## src/rtl/wb_merge.sv

```systemverilog
// Write-back merge: pipeline writes win the register-file port, MDU results
// queue in a small FIFO and are squashed when a newer pipeline write hits the same register.
module wb_merge #(
    parameter int DEPTH = 2
) (
    input  logic        clk,
    input  logic        rst,
    input  logic        pipe_we,
    input  logic [4:0]  pipe_wa,
    input  logic [31:0] pipe_wd,
    input  logic        mdu_valid,
    output logic        mdu_ready,
    input  logic [4:0]  mdu_wa,
    input  logic [31:0] mdu_wd,
    output logic        we,
    output logic [4:0]  wa,
    output logic [31:0] wd,
    output logic [31:0] busy
);
    localparam int PW = $clog2(DEPTH);
    localparam int CW = PW + 1;
    localparam logic [CW-1:0] DEPTH_C = CW'(DEPTH);
    localparam logic [PW-1:0] PTR_ONE = PW'(1);
    localparam logic [CW-1:0] CNT_ONE = CW'(1);

    logic [DEPTH-1:0]       fifo_vld_q, fifo_vld_d;
    logic [DEPTH-1:0][4:0]  fifo_wa_q, fifo_wa_d;
    logic [DEPTH-1:0][31:0] fifo_wd_q, fifo_wd_d;
    logic [PW-1:0]          head_q, head_d, tail_q, tail_d;
    logic [CW-1:0]          count_q, count_d;
    logic                   we_q, we_d;
    logic [4:0]             wa_q, wa_d;
    logic [31:0]            wd_q, wd_d;

    logic        pipe_act_s, fire_s, empty_s, drop_s, mdu_ok_s;
    logic        pop_s, direct_s, push_s;
    logic [31:0] busy_s;

    assign mdu_ready  = (count_q < DEPTH_C);
    assign pipe_act_s = pipe_we && (pipe_wa != 5'd0);
    assign fire_s     = mdu_valid && mdu_ready;
    assign empty_s    = (count_q == {CW{1'b0}});
    // A same-cycle pipe write to the same register is newer, so the MDU result is discarded.
    assign drop_s     = fire_s && pipe_act_s && (mdu_wa == pipe_wa);
    assign mdu_ok_s   = fire_s && (mdu_wa != 5'd0) && !drop_s;
    assign pop_s      = !pipe_act_s && !empty_s;
    assign direct_s   = !pipe_act_s && empty_s && mdu_ok_s;
    assign push_s     = mdu_ok_s && !direct_s;

    // Next-state for FIFO, pointers, count and the registered write port.
    always_comb begin
        fifo_wa_d = fifo_wa_q;
        fifo_wd_d = fifo_wd_q;
        head_d    = head_q;
        tail_d    = tail_q;
        count_d   = count_q;
        we_d      = 1'b0;
        wa_d      = 5'd0;
        wd_d      = 32'd0;

        for (int i = 0; i < DEPTH; i++) begin
            fifo_vld_d[i] = fifo_vld_q[i] && !(pipe_act_s && (fifo_wa_q[i] == pipe_wa));
        end

        if (pipe_act_s) begin
            we_d = 1'b1;
            wa_d = pipe_wa;
            wd_d = pipe_wd;
        end else if (pop_s) begin
            we_d = fifo_vld_q[head_q];
            wa_d = fifo_vld_q[head_q] ? fifo_wa_q[head_q] : 5'd0;
            wd_d = fifo_vld_q[head_q] ? fifo_wd_q[head_q] : 32'd0;
        end else if (direct_s) begin
            we_d = 1'b1;
            wa_d = mdu_wa;
            wd_d = mdu_wd;
        end else begin
            we_d = 1'b0;
        end

        if (pop_s) begin
            fifo_vld_d[head_q] = 1'b0;
            head_d             = head_q + PTR_ONE;
        end else begin
            head_d = head_q;
        end

        // Push never lands on the popped slot: pop needs count>0, push needs count<DEPTH.
        if (push_s) begin
            fifo_vld_d[tail_q] = 1'b1;
            fifo_wa_d[tail_q]  = mdu_wa;
            fifo_wd_d[tail_q]  = mdu_wd;
            tail_d             = tail_q + PTR_ONE;
        end else begin
            tail_d = tail_q;
        end

        case ({push_s, pop_s})
            2'b10:   count_d = count_q + CNT_ONE;
            2'b01:   count_d = count_q - CNT_ONE;
            default: count_d = count_q;
        endcase
    end

    // Busy vector from valid queued entries; x0 is never reported.
    always_comb begin
        busy_s = 32'd0;
        for (int i = 0; i < DEPTH; i++) begin
            busy_s[fifo_wa_q[i]] = busy_s[fifo_wa_q[i]] | fifo_vld_q[i];
        end
        busy_s[0] = 1'b0;
    end

    assign busy = busy_s;
    assign we   = we_q;
    assign wa   = wa_q;
    assign wd   = wd_q;

    // State registers with asynchronous reset.
    always_ff @(posedge clk or posedge rst) begin
        if (rst) begin
            fifo_vld_q <= '0;
            fifo_wa_q  <= '0;
            fifo_wd_q  <= '0;
            head_q     <= '0;
            tail_q     <= '0;
            count_q    <= '0;
            we_q       <= 1'b0;
            wa_q       <= 5'd0;
            wd_q       <= 32'd0;
        end else begin
            fifo_vld_q <= fifo_vld_d;
            fifo_wa_q  <= fifo_wa_d;
            fifo_wd_q  <= fifo_wd_d;
            head_q     <= head_d;
            tail_q     <= tail_d;
            count_q    <= count_d;
            we_q       <= we_d;
            wa_q       <= wa_d;
            wd_q       <= wd_d;
        end
    end
endmodule

```

## config.mk

```make
export PLATFORM = ihp-sg13g2
export DESIGN_NAME = wb_merge
export DESIGN_NICKNAME = d
export VERILOG_FILES = /design/src/rtl/wb_merge.sv
export SDC_FILE = /design/constraint.sdc
export NUM_CORES = 1
export LEC_CHECK = 0
export BUFFER_PORTS_ARGS = -buffer_cell sg13g2_buf_2
export CAP_MARGIN = 20
export CORE_UTILIZATION = 56
export DETAILED_ROUTE_END_ITERATION = 6
export GPL_TIMING_DRIVEN = 0
export PLACE_DENSITY_LB_ADDON = 0.15
export REMOVE_ABC_BUFFERS = 1
export SYNTH_ARGS = -nofsm -noshare
export SYNTH_HDL_FRONTEND = slang
export SYNTH_SLANG_ARGS = --single-unit
```

## constraint.sdc

```tcl
create_clock -name clk -period 4.1 [get_ports clk]
set_input_delay 1.23 -clock clk [delete_from_list [all_inputs] [get_ports clk]]
set_output_delay 1.23 -clock clk [all_outputs]
set_load 0.01 [all_outputs]
```

## ihp-sg13g2_excerpts/config.mk

```make
# Excerpt of ihp-sg13g2/config.mk
# A value set with ?= is a default, which the design's own settings replace.
export DONT_USE_CELLS += \
sg13g2_lgcp_1 \
sg13g2_sighold \
sg13g2_slgcp_1 \
sg13g2_dfrbp_2
export IO_PLACER_V ?= Metal2
export IO_PLACER_H ?= Metal3
export MIN_ROUTING_LAYER    ?= Metal2
export MAX_ROUTING_LAYER    ?= Metal5
```

## ihp-sg13g2_excerpts/tech.lef

```lef
# Excerpt of ihp-sg13g2/lef/sg13g2_tech.lef
LAYER Metal2
  TYPE ROUTING ;
  DIRECTION VERTICAL ;
  PITCH 0.48 ;
  WIDTH 0.20 ;
END Metal2
LAYER Metal3
  TYPE ROUTING ;
  DIRECTION HORIZONTAL ;
  PITCH 0.42 ;
  WIDTH 0.20 ;
END Metal3
LAYER Metal4
  TYPE ROUTING ;
  DIRECTION VERTICAL ;
  PITCH 0.48 ;
  WIDTH 0.20 ;
END Metal4
LAYER Metal5
  TYPE ROUTING ;
  DIRECTION HORIZONTAL ;
  PITCH 0.42 ;
  WIDTH 0.20 ;
END Metal5
# Excerpt of ihp-sg13g2/lef/sg13g2_stdcell.lef
SITE CoreSite
  CLASS CORE ;
  SIZE 0.48 BY 3.78 ;
END CoreSite
```

## ihp-sg13g2_excerpts/setRC.tcl

```tcl
# Excerpt of ihp-sg13g2/setRC.tcl
# kohm/um and pF/um, for estimates until the routed wires are extracted.
set_layer_rc -layer Metal2 -resistance 2.53519E-03 -capacitance 1.69121E-04
set_layer_rc -layer Metal3 -resistance 1.54329E-03 -capacitance 1.82832E-04
set_layer_rc -layer Metal4 -resistance 6.31424E-04 -capacitance 1.66454E-04
set_layer_rc -layer Metal5 -resistance 6.84051E-04 -capacitance 8.57431E-05
set_wire_rc -signal -resistance 2.07259E-03 -capacitance 1.73072E-04
set_wire_rc -clock -resistance 2.48603E-03 -capacitance 1.44812E-04
```

## ihp-sg13g2_excerpts/cells.lib

```liberty
/* An excerpt, not the whole library; the values are those that the flow read. Cells: for some kinds
   of gate, the type with the most total area after synthesis of run 1. It also covers part of the
   worst setup path after synthesis of run 1. Some of that path's arcs have their delay table, with
   only the index points near the path's slews and loads. Of an arc's conditions, only those that
   set its delay on the path are kept. The other tables are samples, cut to their first index
   points. Everything else is left out. */
/* ihp-sg13g2/lib/sg13g2_stdcell_typ_1p20V_25C.lib */
library (sg13g2_stdcell_typ_1p20V_25C) {
  delay_model : table_lookup;
  capacitive_load_unit (1,pf);
  leakage_power_unit : "1pW";
  time_unit : "1ns";
  voltage_unit : "1V";
  input_threshold_pct_fall : 50;
  input_threshold_pct_rise : 50;
  nom_temperature : 25;
  nom_voltage : 1.2;
  output_threshold_pct_fall : 50;
  output_threshold_pct_rise : 50;
  slew_lower_threshold_pct_fall : 20;
  slew_lower_threshold_pct_rise : 20;
  slew_upper_threshold_pct_fall : 80;
  slew_upper_threshold_pct_rise : 80;
  operating_conditions (sg13g2_stdcell_typ_1p20V_25C) {
    process : 1;
    temperature : 25;
    voltage : 1.2;
  }
  lu_table_template (TIMING_DELAY_7x7ds1) {
    variable_1 : input_net_transition;
    variable_2 : total_output_net_capacitance;
  }
  power_lut_template (passive_POWER_7x1ds1) {
    variable_1 : input_transition_time;
  }
  cell (sg13g2_a22oi_1) {
    area : 10.8486;
    cell_leakage_power : 138.865;
    pin (Y) {
      direction : "output";
      function : "!((A1*A2)+(B1*B2))";
      max_capacitance : 0.3;
    }
    pin (A1) {
      direction : "input";
      capacitance : 0.00310361;
      rise_capacitance : 0.00308057;
      fall_capacitance : 0.00312665;
    }
    pin (A2) {
      direction : "input";
      capacitance : 0.00309569;
      rise_capacitance : 0.00314706;
      fall_capacitance : 0.00304433;
    }
    pin (B1) {
      direction : "input";
      capacitance : 0.00303787;
      rise_capacitance : 0.00317505;
      fall_capacitance : 0.0029007;
    }
    pin (B2) {
      direction : "input";
      capacitance : 0.00301539;
      rise_capacitance : 0.00307879;
      fall_capacitance : 0.002952;
    }
  }
  cell (sg13g2_buf_8) {
    area : 23.5872;
    pin (X) {
      direction : "output";
      function : "A";
      max_capacitance : 2.4;
      timing () {
        related_pin : "A";
        timing_sense : positive_unate;
        timing_type : combinational;
        cell_fall (TIMING_DELAY_7x7ds1) {
          index_1 ("0.0186, 0.0966, 0.174");
          index_2 ("0.001, 0.1872");
          values ( \
            "0.0630408, 0.128584", \
            "0.100198, 0.166951", \
            "0.124937, 0.193854" \
          );
        }
      }
    }
    pin (A) {
      direction : "input";
      capacitance : 0.00856578;
      rise_capacitance : 0.00870885;
      fall_capacitance : 0.00842272;
    }
  }
  cell (sg13g2_dfrbpq_1) {
    area : 48.9888;
    cell_leakage_power : 510.516;
    pin (Q) {
      direction : "output";
      function : "IQ";
      max_capacitance : 0.3;
    }
    pin (CLK) {
      direction : "input";
      capacitance : 0.00276968;
      rise_capacitance : 0.00296935;
      fall_capacitance : 0.00253673;
      internal_power () {
        rise_power (passive_POWER_7x1ds1) {
          index_1 ("0.0186, 0.0966, 0.174");
          values ( \
            "0.0110468, 0.0106605, 0.0106869" \
          );
        }
      }
    }
    pin (D) {
      direction : "input";
      capacitance : 0.00141962;
      rise_capacitance : 0.00140953;
      fall_capacitance : 0.00142972;
    }
    pin (RESET_B) {
      direction : "input";
      capacitance : 0.00508666;
      rise_capacitance : 0.00509659;
      fall_capacitance : 0.00507838;
    }
    ff (IQ,IQN) {
      clear : "RESET_B'";
      clocked_on : "CLK";
      next_state : "D";
    }
  }
  cell (sg13g2_mux2_1) {
    area : 18.144;
    cell_leakage_power : 246.339;
    pin (X) {
      direction : "output";
      function : "(!S*A0)+(S*A1)";
      max_capacitance : 0.3;
      timing () {
        related_pin : "S";
        timing_sense : negative_unate;
        timing_type : combinational;
        when : "(A0 * !A1)";
        cell_fall (TIMING_DELAY_7x7ds1) {
          index_1 ("0.0186, 0.0966");
          index_2 ("0.001, 0.0234, 0.039");
          values ( \
            "0.138607, 0.204684, 0.240811", \
            "0.171992, 0.237997, 0.274246" \
          );
        }
      }
    }
    pin (A0) {
      direction : "input";
      capacitance : 0.00278055;
      rise_capacitance : 0.00282301;
      fall_capacitance : 0.00273808;
    }
    pin (A1) {
      direction : "input";
      capacitance : 0.00288461;
      rise_capacitance : 0.0029269;
      fall_capacitance : 0.00284232;
    }
    pin (S) {
      direction : "input";
      capacitance : 0.00505031;
      rise_capacitance : 0.00509659;
      fall_capacitance : 0.00500403;
    }
  }
  cell (sg13g2_nand3_1) {
    area : 9.072;
    pin (Y) {
      direction : "output";
      function : "!(A*B*C)";
      max_capacitance : 0.3;
      timing () {
        related_pin : "C";
        timing_sense : negative_unate;
        timing_type : combinational;
        cell_fall (TIMING_DELAY_7x7ds1) {
          index_1 ("0.0966, 0.174, 0.3294");
          index_2 ("0.001, 0.0234");
          values ( \
            "0.0828929, 0.223763", \
            "0.099889, 0.250183", \
            "0.123249, 0.295429" \
          );
        }
      }
    }
    pin (A) {
      direction : "input";
      capacitance : 0.00287977;
      rise_capacitance : 0.00291574;
      fall_capacitance : 0.0028438;
    }
    pin (B) {
      direction : "input";
      capacitance : 0.00300949;
      rise_capacitance : 0.00311491;
      fall_capacitance : 0.00290407;
    }
    pin (C) {
      direction : "input";
      capacitance : 0.00297917;
      rise_capacitance : 0.00310025;
      fall_capacitance : 0.00285809;
    }
  }
  cell (sg13g2_nor4_2) {
    area : 21.7728;
    pin (Y) {
      direction : "output";
      function : "!(A+B+C+D)";
      max_capacitance : 0.6;
      timing () {
        related_pin : "A";
        timing_sense : negative_unate;
        timing_type : combinational;
        cell_rise (TIMING_DELAY_7x7ds1) {
          index_1 ("0.0186, 0.0966, 0.174");
          index_2 ("0.001, 0.0468");
          values ( \
            "0.111204, 0.386114", \
            "0.13666, 0.41212", \
            "0.153314, 0.431654" \
          );
        }
      }
    }
    pin (A) {
      direction : "input";
      capacitance : 0.00575888;
      rise_capacitance : 0.00569235;
      fall_capacitance : 0.0058254;
    }
    pin (B) {
      direction : "input";
      capacitance : 0.00571716;
      rise_capacitance : 0.00569981;
      fall_capacitance : 0.0057345;
    }
    pin (C) {
      direction : "input";
      capacitance : 0.00567206;
      rise_capacitance : 0.00570015;
      fall_capacitance : 0.00564397;
    }
    pin (D) {
      direction : "input";
      capacitance : 0.00553397;
      rise_capacitance : 0.00571868;
      fall_capacitance : 0.00534926;
    }
  }
}
```

---- Cells and area after synthesis of run 1, for the excerpt's cell types ----
cells by type
  library cell      number  area (um^2)
  dfrbpq_1          118     5780.7
  mux2_1            84      1524.1
  a22oi_1           52      564.1
  nand3_1           15      136.1
  buf_8             3       70.8
  nor4_2            1       21.8
  other types (27)  359     3470.9
  total             632     11568.5

---- Slew, load and delay along the worst setup path after synthesis of run 1 ----
Ideal clock, no wire load.
launch
  kind .................................... input -> register
  arrival at the input port ............... 1.2300 ns
arcs
  library cell  arc     edge in and out  input slew (ns)  output load (pF)  cell delay (ns)
  buf_8         A -> X  fall -> fall     0.0000           0.0204            0.0610
  xor2_1        A -> X  fall -> fall     0.0226           0.0058            0.1024
  nor4_2        A -> Y  fall -> rise     0.0545           0.0093            0.1728
  nand3_1       C -> Y  rise -> fall     0.1419           0.0087            0.1430
  nand4_1       B -> Y  fall -> rise     0.1025           0.0039            0.0713
  buf_4         A -> X  rise -> rise     0.0510           0.0260            0.1088
  buf_16        A -> X  rise -> rise     0.0440           0.0754            0.0831
  buf_16        A -> X  rise -> rise     0.0336           0.0492            0.0728
  mux2_1        S -> X  rise -> fall     0.0268           0.0014            0.1434
at the end point
  arrival time ............................ 2.1884 ns
  data required time ...................... 3.9775 ns
  setup slack ............................. 1.7891 ns

==> impl_metrics.env, run 1 <==
export IMPL_period_share_pct=83.2
export IMPL_min_from="tail_q"
export IMPL_tap_cells=0
export IMPL_synth_area_mux_share_pct=13.2
export IMPL_path_cells="buf_1 > or2_1 > o21ai_1 > nand4_1 > buf_1 > buf_1 > buf_1 > nand2b_1 > mux2_1 > buf_2"
export IMPL_worst_pin_slew_ns=0.362
export IMPL_grt_overflow=0
export IMPL_run_status="finished, violations left"
export IMPL_grt_pass1_wl_um=40300
export IMPL_holdBufCountCts=0
export IMPL_wl_per_cell_um=30.7
export IMPL_synth_seq_cells=118
export IMPL_reg2reg_to="wd[9]"
export IMPL_endpoint_kind="output port"
export IMPL_num_vias=5596
export IMPL_irDropWorstVdd_uv=8450
export IMPL_r2r_setup_slack_ns=2.45
export IMPL_num_antenna_cells=0
export IMPL_fin_area_um2=14300
export IMPL_switching_share_pct=26.2
export IMPL_synthCells=632
export IMPL_cts_buffer_depth=3
export IMPL_die_width_um=179
export IMPL_grt_use_total_pct=11.0
export IMPL_whs_ns=0.301
export IMPL_grt_pass1_vias=5805
export IMPL_synth_area_leaders="dfrbpq_1 50%, mux2_1 13%, a22oi_1 4.9%, a21oi_1 4.2%, o21ai_1 3.7%"
export IMPL_firstDrtPassIters=4
export IMPL_startpoint_type="flip-flop"
export IMPL_clk_insertion_delay_late_ns=0.36
export IMPL_postCtsSetupRepairBufs=0
export IMPL_coreArea_um2=20000
export IMPL_die_area_um2=31900
export IMPL_synth_area_um2=11600
export IMPL_die_h_um=179
export IMPL_finalSetupViolCount=0
export IMPL_power_density_nw_per_um2=387
export IMPL_crit_top_cell="buf_1"
export IMPL_grt_max_degree=17
export IMPL_r2r_cells=8
export IMPL_final_nets=928
export IMPL_cts_htree_levels=5
export IMPL_pwr_share_comb_pct=27.5
export IMPL_synth_top_area_cell="dfrbpq_1"
export IMPL_total_leakage_power_uw=0.476
export IMPL_cpPeakStageDelay_ns=0.28
export IMPL_totalWireLength_um=26400
export IMPL_arrival_ns=2.18
export IMPL_synthToLayoutAreaGrowth_pct=23.5
export IMPL_worstSetupPathType="reg -> out"
export IMPL_finalNonFillerCells=858
export IMPL_port_buffers=147
export IMPL_min_path_type="reg -> reg"
export IMPL_path_clk_slew_ns=0.02
export IMPL_synth_xor_area_share_pct=2.63
export IMPL_antenna_found_initial=0
export IMPL_p_sw_uw=1450
export IMPL_place_gp_congestion=0.531
export IMPL_dp_hpwl_um=19800
export IMPL_cp_slowest_cell="nand2b_1"
export IMPL_violations="fanout limit"
export IMPL_clock_skew_final_ns=0.0110
export IMPL_hold_viol_final=0
export IMPL_synthDistinctLibCells=33
export IMPL_place_area_um2=12700
export IMPL_rows=37
export IMPL_intPower_uw=4080
export IMPL_power_frac_seq_pct=43.2
export IMPL_maxSlewViolCount=0
export IMPL_required_ns=2.87
export IMPL_cp_max_fo=8
export IMPL_grt_setup_unrepaired="false"
export IMPL_io_pins=149
export IMPL_synth_simple_area_share_pct=13.6
export IMPL_synth_top_area_share_pct=50.0
export IMPL_ys_top_cells_by_count="118 x dfrbpq_1, 84 x mux2_1, 53 x a21oi_1"
export IMPL_cts_tree="built"
export IMPL_avgSynthCellArea_um2=18.3
export IMPL_min_period_ns=3.41
export IMPL_cap_violations=0
export IMPL_synth_comb_area_leader="simple AND/OR/NAND/NOR gates"
export IMPL_root_buffer="buf_8"
export IMPL_drive_gt1_share_pct=23.2
export IMPL_via_per_inst=6.52
export IMPL_synth_seq_area_share_pct=50.0
export IMPL_worstHoldPathCells=1
export IMPL_drt_antenna_violating_nets=0
export IMPL_yosys_warnings=1
export IMPL_post_cts_resized=0
export IMPL_fillerInstances=887
export IMPL_start_util_pct=57.8
export IMPL_drcViolationCount=0
export IMPL_min_to="tail_q"
export IMPL_fmax_mhz=293
export IMPL_synth_main_ff_cell="dfrbpq_1"
export IMPL_p_clk_share_pct=29.4
export IMPL_synth_compound_area_share_pct=13.4
export IMPL_cts_buffers=49
export IMPL_synth_most_common_cell="dfrbpq_1"
export IMPL_slew_headroom_pct=85.6
export IMPL_clkSinkCount=118
export IMPL_drv_fanout=1
export IMPL_r2r_start="head_q"
export IMPL_totalPowerFinal_uw=5530
export IMPL_dp_cells=799
export IMPL_drt_iter0_markers=411
-- layer usage --
| layer | wire length, um | track usage (%) |
|---|---|---|
| Metal4 | 1050 | 0.269 |
| Metal3 | 11300 | 16.8 |
| Metal5 | 0 | 0 |
| Metal2 | 14000 | 28.0 |
-- layout make-up --
cell class / count / area, um^2 / share of cell area, %
Timing Repair Buffer: 232 / 1950 / 13.6
Clock buffer: 49 / 1500 / 10.5
Clock inverter: 10 / 54.4 / 0.381
Sequential cell: 118 / 5780 / 40.5
Multi-Input combinational cell: 440 / 4950 / 34.6
Inverter: 8 / 43.5 / 0.305
Tie cell: 1 / 7.26 / 0.0508
-- placed cells by master (no fill, tap or decap), drive strengths merged --
cell    synthesis  routed
or2             7       7
xnor2          10      10
nor3           20      20
nor2           42      42
and4            1       1
buf            65     281
nor2b          42      42
or3             1       1
nand3b          3       3
nand2          19      19
a21oi          54      54
mux2           84      84
a21o            5       5
and2            2       2
nand2b          9       9
nand3          15      15
dfrbpq        118     118
o21ai          47      47
inv             8      18
a22oi          52      52
or4             1       1
xor2           11      11
nand4           7       7
and3            2       2
nor4            6       6
tielo           1       1
-- per-stage QoR --
| stage | TNS (ns) | util (%) | worst slack, ns |
|---|---|---|---|
| 2_1_floorplan | 0 | - | 0.244 |
| 3_3_place_gp | -102.19 | 60.6 | -1.11 |
| 3_5_place_dp | 0 | 63.6 | 1.10 |
| 4_1_cts | 0 | 71.4 | 0.741 |
| 5_1_grt | 0 | 71.4 | 0.527 |
| 6_report | 0 | 71.4 | 0.690 |
-- power groups by stage --
stage	clock [uW]	sequential [uW]	combinational [uW]
6_report	1620	2390	1520
5_1_grt	1690	2420	1650
4_1_cts	1630	2390	1510
3_5_place_dp	0	2400	1490
3_3_place_gp	0	2550	1300
2_1_floorplan	0	2480	909
-- worst max-delay path: cells and delay by family, from the launching register on --
kind	cells	cell delay, ns
buffers and inverters	5	0.89
AND/OR/NAND/NOR	3	0.46
flip-flops	1	0.23
AO/OA/AOI/OAI	1	0.05
multiplexers	1	0.19
-- flip-flops by register name, indices dropped and copies added, names as in the netlist --
signal / cells
wa: 5
head_q: 1
we: 1
fifo_wd_q: 64
tail_q: 1
wd: 32
fifo_vld_q: 2
fifo_wa_q: 10
count_q: 2
-- cells by family (layout without fill, tap and decap cells) --
group           count (synthesis)  in the layout
other cells                     1              1
compound gates                158            158
simple gates                  177            177
mux                            84             84
flops                         118            118
buf+inv                        73            299
xor+xnor                       21             21
-- worst max-delay path by stage --
stage                       from       endpoint
finish              fifo_wa_q[7]       busy[27]
global route        fifo_wa_q[3]        busy[3]
CTS                 fifo_wa_q[7]       busy[27]
detailed placement  fifo_wa_q[7]       busy[27]
global placement      pipe_wa[2]  fifo_wd_q[53]
floorplan             pipe_wa[2]   fifo_wa_q[0]
Power figures use the tool's default switching activity.
==> inputs of run 2 (changes only) <==
--- a/config.mk
+++ b/config.mk
@@ -7,7 +7,7 @@
 export LEC_CHECK = 0
 export BUFFER_PORTS_ARGS = -buffer_cell sg13g2_buf_2
 export CAP_MARGIN = 20
-export CORE_UTILIZATION = 56
+export CORE_UTILIZATION = 50
 export DETAILED_ROUTE_END_ITERATION = 6
 export GPL_TIMING_DRIVEN = 0
 export PLACE_DENSITY_LB_ADDON = 0.15
==> constraint.sdc (replaced) <==
create_clock -name clk -period 3 [get_ports clk]
set_input_delay 0.9 -clock clk [delete_from_list [all_inputs] [get_ports clk]]
set_output_delay 0.9 -clock clk [all_outputs]
set_load 0.01 [all_outputs]
==> impl_metrics.env, run 2 (synthesized netlist as in run 1, its figures left out) <==
export IMPL_die_area_um2=35000
export IMPL_whs_ns=0.295
export IMPL_regMostFlops="fifo_wd_q"
export IMPL_rows=39
export IMPL_die_width_um=187
export IMPL_fmax_mhz=353
export IMPL_cts_htree_levels=5
export IMPL_cts_buffer_depth=3
export IMPL_crit_top_cell="buf_2"
export IMPL_min_from="tail_q"
export IMPL_grt_pass1_wl_um=40300
export IMPL_run_status="finished, violations left"
export IMPL_hold_viol_final=0
export IMPL_clkSinkCount=118
export IMPL_reg2reg_to="wd[7]"
export IMPL_wl_metal2_um=13900
export IMPL_via_per_inst=6.38
export IMPL_drcViolationCount=0
export IMPL_wl_per_cell_um=30.7
export IMPL_arrival_ns=1.93
export IMPL_cts_buffers=49
export IMPL_firstDrtPassIters=4
export IMPL_path_cells="buf_2 > buf_2 > nand2_1 > o21ai_1 > nand4_1 > buf_2 > buf_2 > buf_2 > nand2b_1 > buf_4 > a21o_1 > buf_2"
export IMPL_drive_gt1_share_pct=23.8
export IMPL_r2r_cells=7
export IMPL_antenna_found_initial=0
export IMPL_setup_slack_ns=0.171
export IMPL_cts_tree="built"
export IMPL_irDropWorstVdd_uv=8610
export IMPL_final_nets=930
export IMPL_required_ns=2.10
export IMPL_dp_worst_setup_slack_ns=0.212
export IMPL_maxSlewViolCount=0
export IMPL_start_util_pct=51.7
export IMPL_regArea_um2=5780
export IMPL_drv_fanout=1
export IMPL_startpoint_type="flip-flop"
export IMPL_num_antenna_cells=0
export IMPL_coreArea_um2=22400
export IMPL_slew_headroom_pct=84.9
export IMPL_r2r_setup_slack_ns=1.44
export IMPL_port_buffers=147
export IMPL_cp_slowest_cell="dfrbpq_1"
export IMPL_totalWireLength_um=26400
export IMPL_die_h_um=187
export IMPL_r2r_start="head_q"
export IMPL_wl_metal4_um=873
export IMPL_path_clk_slew_ns=0.02
export IMPL_endpoint_kind="output port"
export IMPL_fillerInstances=1116
export IMPL_period_share_pct=94.3
export IMPL_place_area_um2=12700
export IMPL_fin_area_um2=14300
export IMPL_worstHoldPathCells=1
export IMPL_worst_pin_slew_ns=0.380
export IMPL_grt_use_total_pct=10.1
export IMPL_cap_violations=0
export IMPL_grt_setup_unrepaired="false"
export IMPL_final_common_cell="buf_2"
export IMPL_cpPeakStageDelay_ns=0.19
export IMPL_power_density_nw_per_um2=527
export IMPL_dp_hpwl_um=20100
export IMPL_total_leakage_power_uw=0.613
export IMPL_violations="fanout limit"
export IMPL_finalSetupViolCount=0
export IMPL_largest_reg_flops=64
export IMPL_clk_insertion_delay_late_ns=0.37
export IMPL_grt_max_degree=17
export IMPL_top_layer="Metal4"
export IMPL_cp_max_fo=8
export IMPL_min_to="tail_q"
export IMPL_drt_antenna_violating_nets=0
export IMPL_num_vias=5483
export IMPL_multi_input_area_um2=4950
export IMPL_drt_iter0_markers=360
export IMPL_min_path_type="reg -> reg"
export IMPL_grt_pass1_vias=5804
export IMPL_worstSetupPathType="reg -> out"
export IMPL_tap_cells=0
export IMPL_grt_overflow=0
export IMPL_synthToLayoutAreaGrowth_pct=23.8
export IMPL_io_pins=149
export IMPL_place_gp_congestion=0.549
export IMPL_min_period_ns=2.83
export IMPL_root_buffer="buf_8"
export IMPL_layout_common_cells="152 x buf_2, 118 x dfrbpq_1, 84 x mux2_1"
export IMPL_clock_skew_final_ns=0.0152
export IMPL_wl_metal3_um=11600
==> run 2: cell types whose count changed in the layout (fill, tap and decap cells not counted), sizes merged <==
cell / before / now
buf: 281 / 283
==> run 2: worst max path at each step <==
stage                                to         start  cells past startpoint  slack (ns)
final                          busy[15]  fifo_wa_q[2]                     12        0.17
after global routing           busy[15]  fifo_wa_q[2]                     12        0.04
after CTS                      busy[15]  fifo_wa_q[2]                     12        0.06
after detailed placement       busy[31]  fifo_wa_q[2]                     11        0.21
after global placement    fifo_wd_q[60]    pipe_wa[2]                      6       -2.04
after floorplan            fifo_wa_q[0]    pipe_wa[2]                      5       -0.53
==> run 2: critical path, delay by kind of cell, from the launching register on <==
kind                   cells  cell delay, ns
DFF                        1            0.19
and+or+nand+nor            3            0.25
AOI/OAI and AO/OA          2            0.21
buffers and inverters      7            0.91
==> run 2: power by group <==
part / internal (uW) / switching [uW] / total (uW)
clock network: 1590 / 625 / 2210
logic: 957 / 1110 / 2070
registers: 3040 / 217 / 3260
==> run 2: metrics by stage <==
step	cells	util, %	total power, uW	setup TNS [ns]
4_1_cts	860	64.0	7550	0
6_report	860	64.0	7540	0
3_3_place_gp	714	54.2	5290	-307.79
2_1_floorplan	567	-	4630	-54.99
3_5_place_dp	800	57.0	5320	0
5_1_grt	860	64.0	7880	0
==> run 2: timing repair <==
action / in CTS / in global routing
resized for setup: 2 / 3
endpoints found under the hold margin: 0 / 0
hold buffers: 0 / 0
setup endpoints to repair: 8 / 8
setup buffers: 1 / 0
==> run 2: per-layer routing <==
layer   global-route usage, %  vias up
Metal1                      -     2772
Metal2                   25.0     2560
Metal3                   15.9      151
Metal4                  0.398        0
Metal5                      0        -
==> run 2: area by class of cell <==
type                    instances  share of cell area (%)
clock buffers                  49                    10.5
inverters                       8                   0.304
repair buffers                234                    13.8
clock inverters                10                   0.380
flip-flops and latches        118                    40.4
tie cells                       1                  0.0507
multi-input cells             440                    34.6
==> inputs of run 3 (changes only) <==
--- a/config.mk
+++ b/config.mk
@@ -7,7 +7,7 @@
 export LEC_CHECK = 0
 export BUFFER_PORTS_ARGS = -buffer_cell sg13g2_buf_2
 export CAP_MARGIN = 20
-export CORE_UTILIZATION = 50
+export CORE_UTILIZATION = 56
 export DETAILED_ROUTE_END_ITERATION = 6
 export GPL_TIMING_DRIVEN = 0
 export PLACE_DENSITY_LB_ADDON = 0.15
==> constraint.sdc (replaced) <==
create_clock -name clk -period 2.9 [get_ports clk]
set_input_delay 0.87 -clock clk [delete_from_list [all_inputs] [get_ports clk]]
set_output_delay 0.87 -clock clk [all_outputs]
set_load 0.01 [all_outputs]
==> impl_metrics.env, run 3 (synthesized netlist as in run 1, its figures left out) <==
export IMPL_run_status="finished, violations left"
export IMPL_violations="fanout limit"
export IMPL_layout_common_cells="154 x buf_2, 118 x dfrbpq_1, 84 x mux2_1"
export IMPL_regMostFlops="fifo_wd_q"
export IMPL_min_period_ns=2.72
export IMPL_start_util_pct=57.8
export IMPL_via_per_inst=6.52
export IMPL_irDropWorstVdd_uv=12000
export IMPL_rows=37
export IMPL_place_gp_congestion=0.531
export IMPL_hold_viol_final=0
export IMPL_port_buffers=147
export IMPL_power_density_nw_per_um2=547
export IMPL_worstSetupStartpoint="fifo_wa_q[8]"
export IMPL_cp_max_fo=8
export IMPL_synthToLayoutAreaGrowth_pct=23.7
export IMPL_maxSlewViolCount=0
export IMPL_largest_reg_flops=64
export IMPL_num_vias=5597
export IMPL_grt_pass1_vias=5803
export IMPL_cts_htree_levels=5
export IMPL_die_h_um=179
export IMPL_cap_violations=0
export IMPL_dp_cells=799
export IMPL_clkSinkCount=118
export IMPL_grt_setup_unrepaired="false"
export IMPL_finalNonFillerCells=858
export IMPL_fmax_mhz=368
export IMPL_grt_overflow=0
export IMPL_r2r_start="head_q"
export IMPL_cp_slowest_cell="dfrbpq_1"
export IMPL_slew_headroom_pct=85.8
export IMPL_antenna_found_initial=0
export IMPL_die_width_um=179
export IMPL_final_common_cell="buf_2"
export IMPL_crit_top_cell="buf_2"
export IMPL_firstDrtPassIters=5
export IMPL_arrival_ns=1.85
export IMPL_clk_insertion_delay_late_ns=0.36
export IMPL_period_share_pct=93.7
export IMPL_tap_cells=0
export IMPL_worst_pin_slew_ns=0.356
export IMPL_cpPeakStageDelay_ns=0.18
export IMPL_cts_tree="built"
export IMPL_totalWireLength_um=26400
export IMPL_path_clk_slew_ns=0.02
export IMPL_min_path_type="reg -> reg"
export IMPL_drt_iter0_markers=320
export IMPL_die_area_um2=31900
export IMPL_finalSetupViolCount=0
export IMPL_drv_fanout=1
export IMPL_num_antenna_cells=0
export IMPL_drcViolationCount=0
export IMPL_endpoint_kind="output port"
export IMPL_cts_buffer_depth=3
export IMPL_total_leakage_power_uw=0.476
export IMPL_worstSetupPathType="reg -> out"
export IMPL_drive_gt1_share_pct=24.1
export IMPL_clock_skew_final_ns=0.0121
export IMPL_wl_per_cell_um=30.7
export IMPL_coreArea_um2=20000
export IMPL_final_nets=928
export IMPL_grt_use_total_pct=11.0
export IMPL_grt_max_degree=17
export IMPL_cts_buffers=49
export IMPL_grt_pass1_wl_um=40300
export IMPL_root_buffer="buf_8"
export IMPL_dp_hpwl_um=19800
export IMPL_totalPowerFinal_uw=7830
export IMPL_drt_antenna_violating_nets=0
export IMPL_io_pins=149
export IMPL_required_ns=2.03
export IMPL_min_from="tail_q"
export IMPL_path_cells="buf_1 > xor2_1 > nor3_1 > nand4_1 > buf_2 > buf_2 > buf_2 > nand2b_1 > buf_4 > a21o_1 > buf_2"
export IMPL_startpoint_type="flip-flop"
## run 3: cell count changes in the layout (fill, tap and decap cells not counted), sizes merged
cell,before,now
buf,283,281
## run 3: worst paths after layout
check | slack [ns] | to | depth (start not counted)
worst max-delay path | 0.18 | busy[23] | 11
worst min-delay path | 0.30 | tail_q | 1
worst min register to register | 0.30 | tail_q | 1
max in group asynchronous | 1.32 | fifo_wd_q[38] | 6
worst max register to register | 1.26 | wd[9] | 8
min in group asynchronous | 1.01 | wd[28] | 4
## run 3: worst max-delay path: cells and delay by family (launching register included)
family / cells / cell delay, ns
XOR/XNOR: 1 / 0.13
buffers and inverters: 6 / 0.75
AO/OA/AOI/OAI: 1 / 0.12
flip-flops: 1 / 0.18
AND/OR/NAND/NOR: 3 / 0.31
## run 3: power breakdown
group,internal (uW),total (uW),switching [uW]
Combinational,991,2150,1150
Sequential,3150,3390,236
Clock,1640,2290,654
## run 3: cell type report
type / count / area [um^2]
clock inverter: 10 / 54.4
clock buffer: 49 / 1500
timing repair buffer: 232 / 1970
sequential: 118 / 5780
multi-input combinational: 440 / 4950
tie: 1 / 7.26
fill: 883 / 5700
inverter: 8 / 43.5
## run 3: through the flow
stage,area (um^2),setup WS (ns),hold slack (ns),setup TNS [ns],utilization [%]
after CTS,14300,0.0120,0.304,0,71.5
final,14300,0.183,0.301,0,71.5
after global placement,12100,-1.95,0.283,-297.26,60.6
after floorplan,10800,-0.596,0.270,-69.28,-
after global routing,14300,0.0189,0.316,0,71.5
after detailed placement,12700,0.261,0.303,0,63.6
## run 3: timing repair
action	in CTS	in global routing
gates resized for setup	0	7
endpoints found under the setup margin	8	12
gates cloned	0	0
hold buffers	0	0
setup buffers	1	0
## run 3: metal layers
| layer | wire, um | global-route usage (%) | vias to the layer above |
|---|---|---|---|
| Metal1 | - | - | 2774 |
| Metal2 | 13900 | 28.0 | 2625 |
| Metal3 | 11300 | 16.8 | 198 |
| Metal4 | 1190 | 0.269 | 0 |
| Metal5 | 0 | 0 | - |
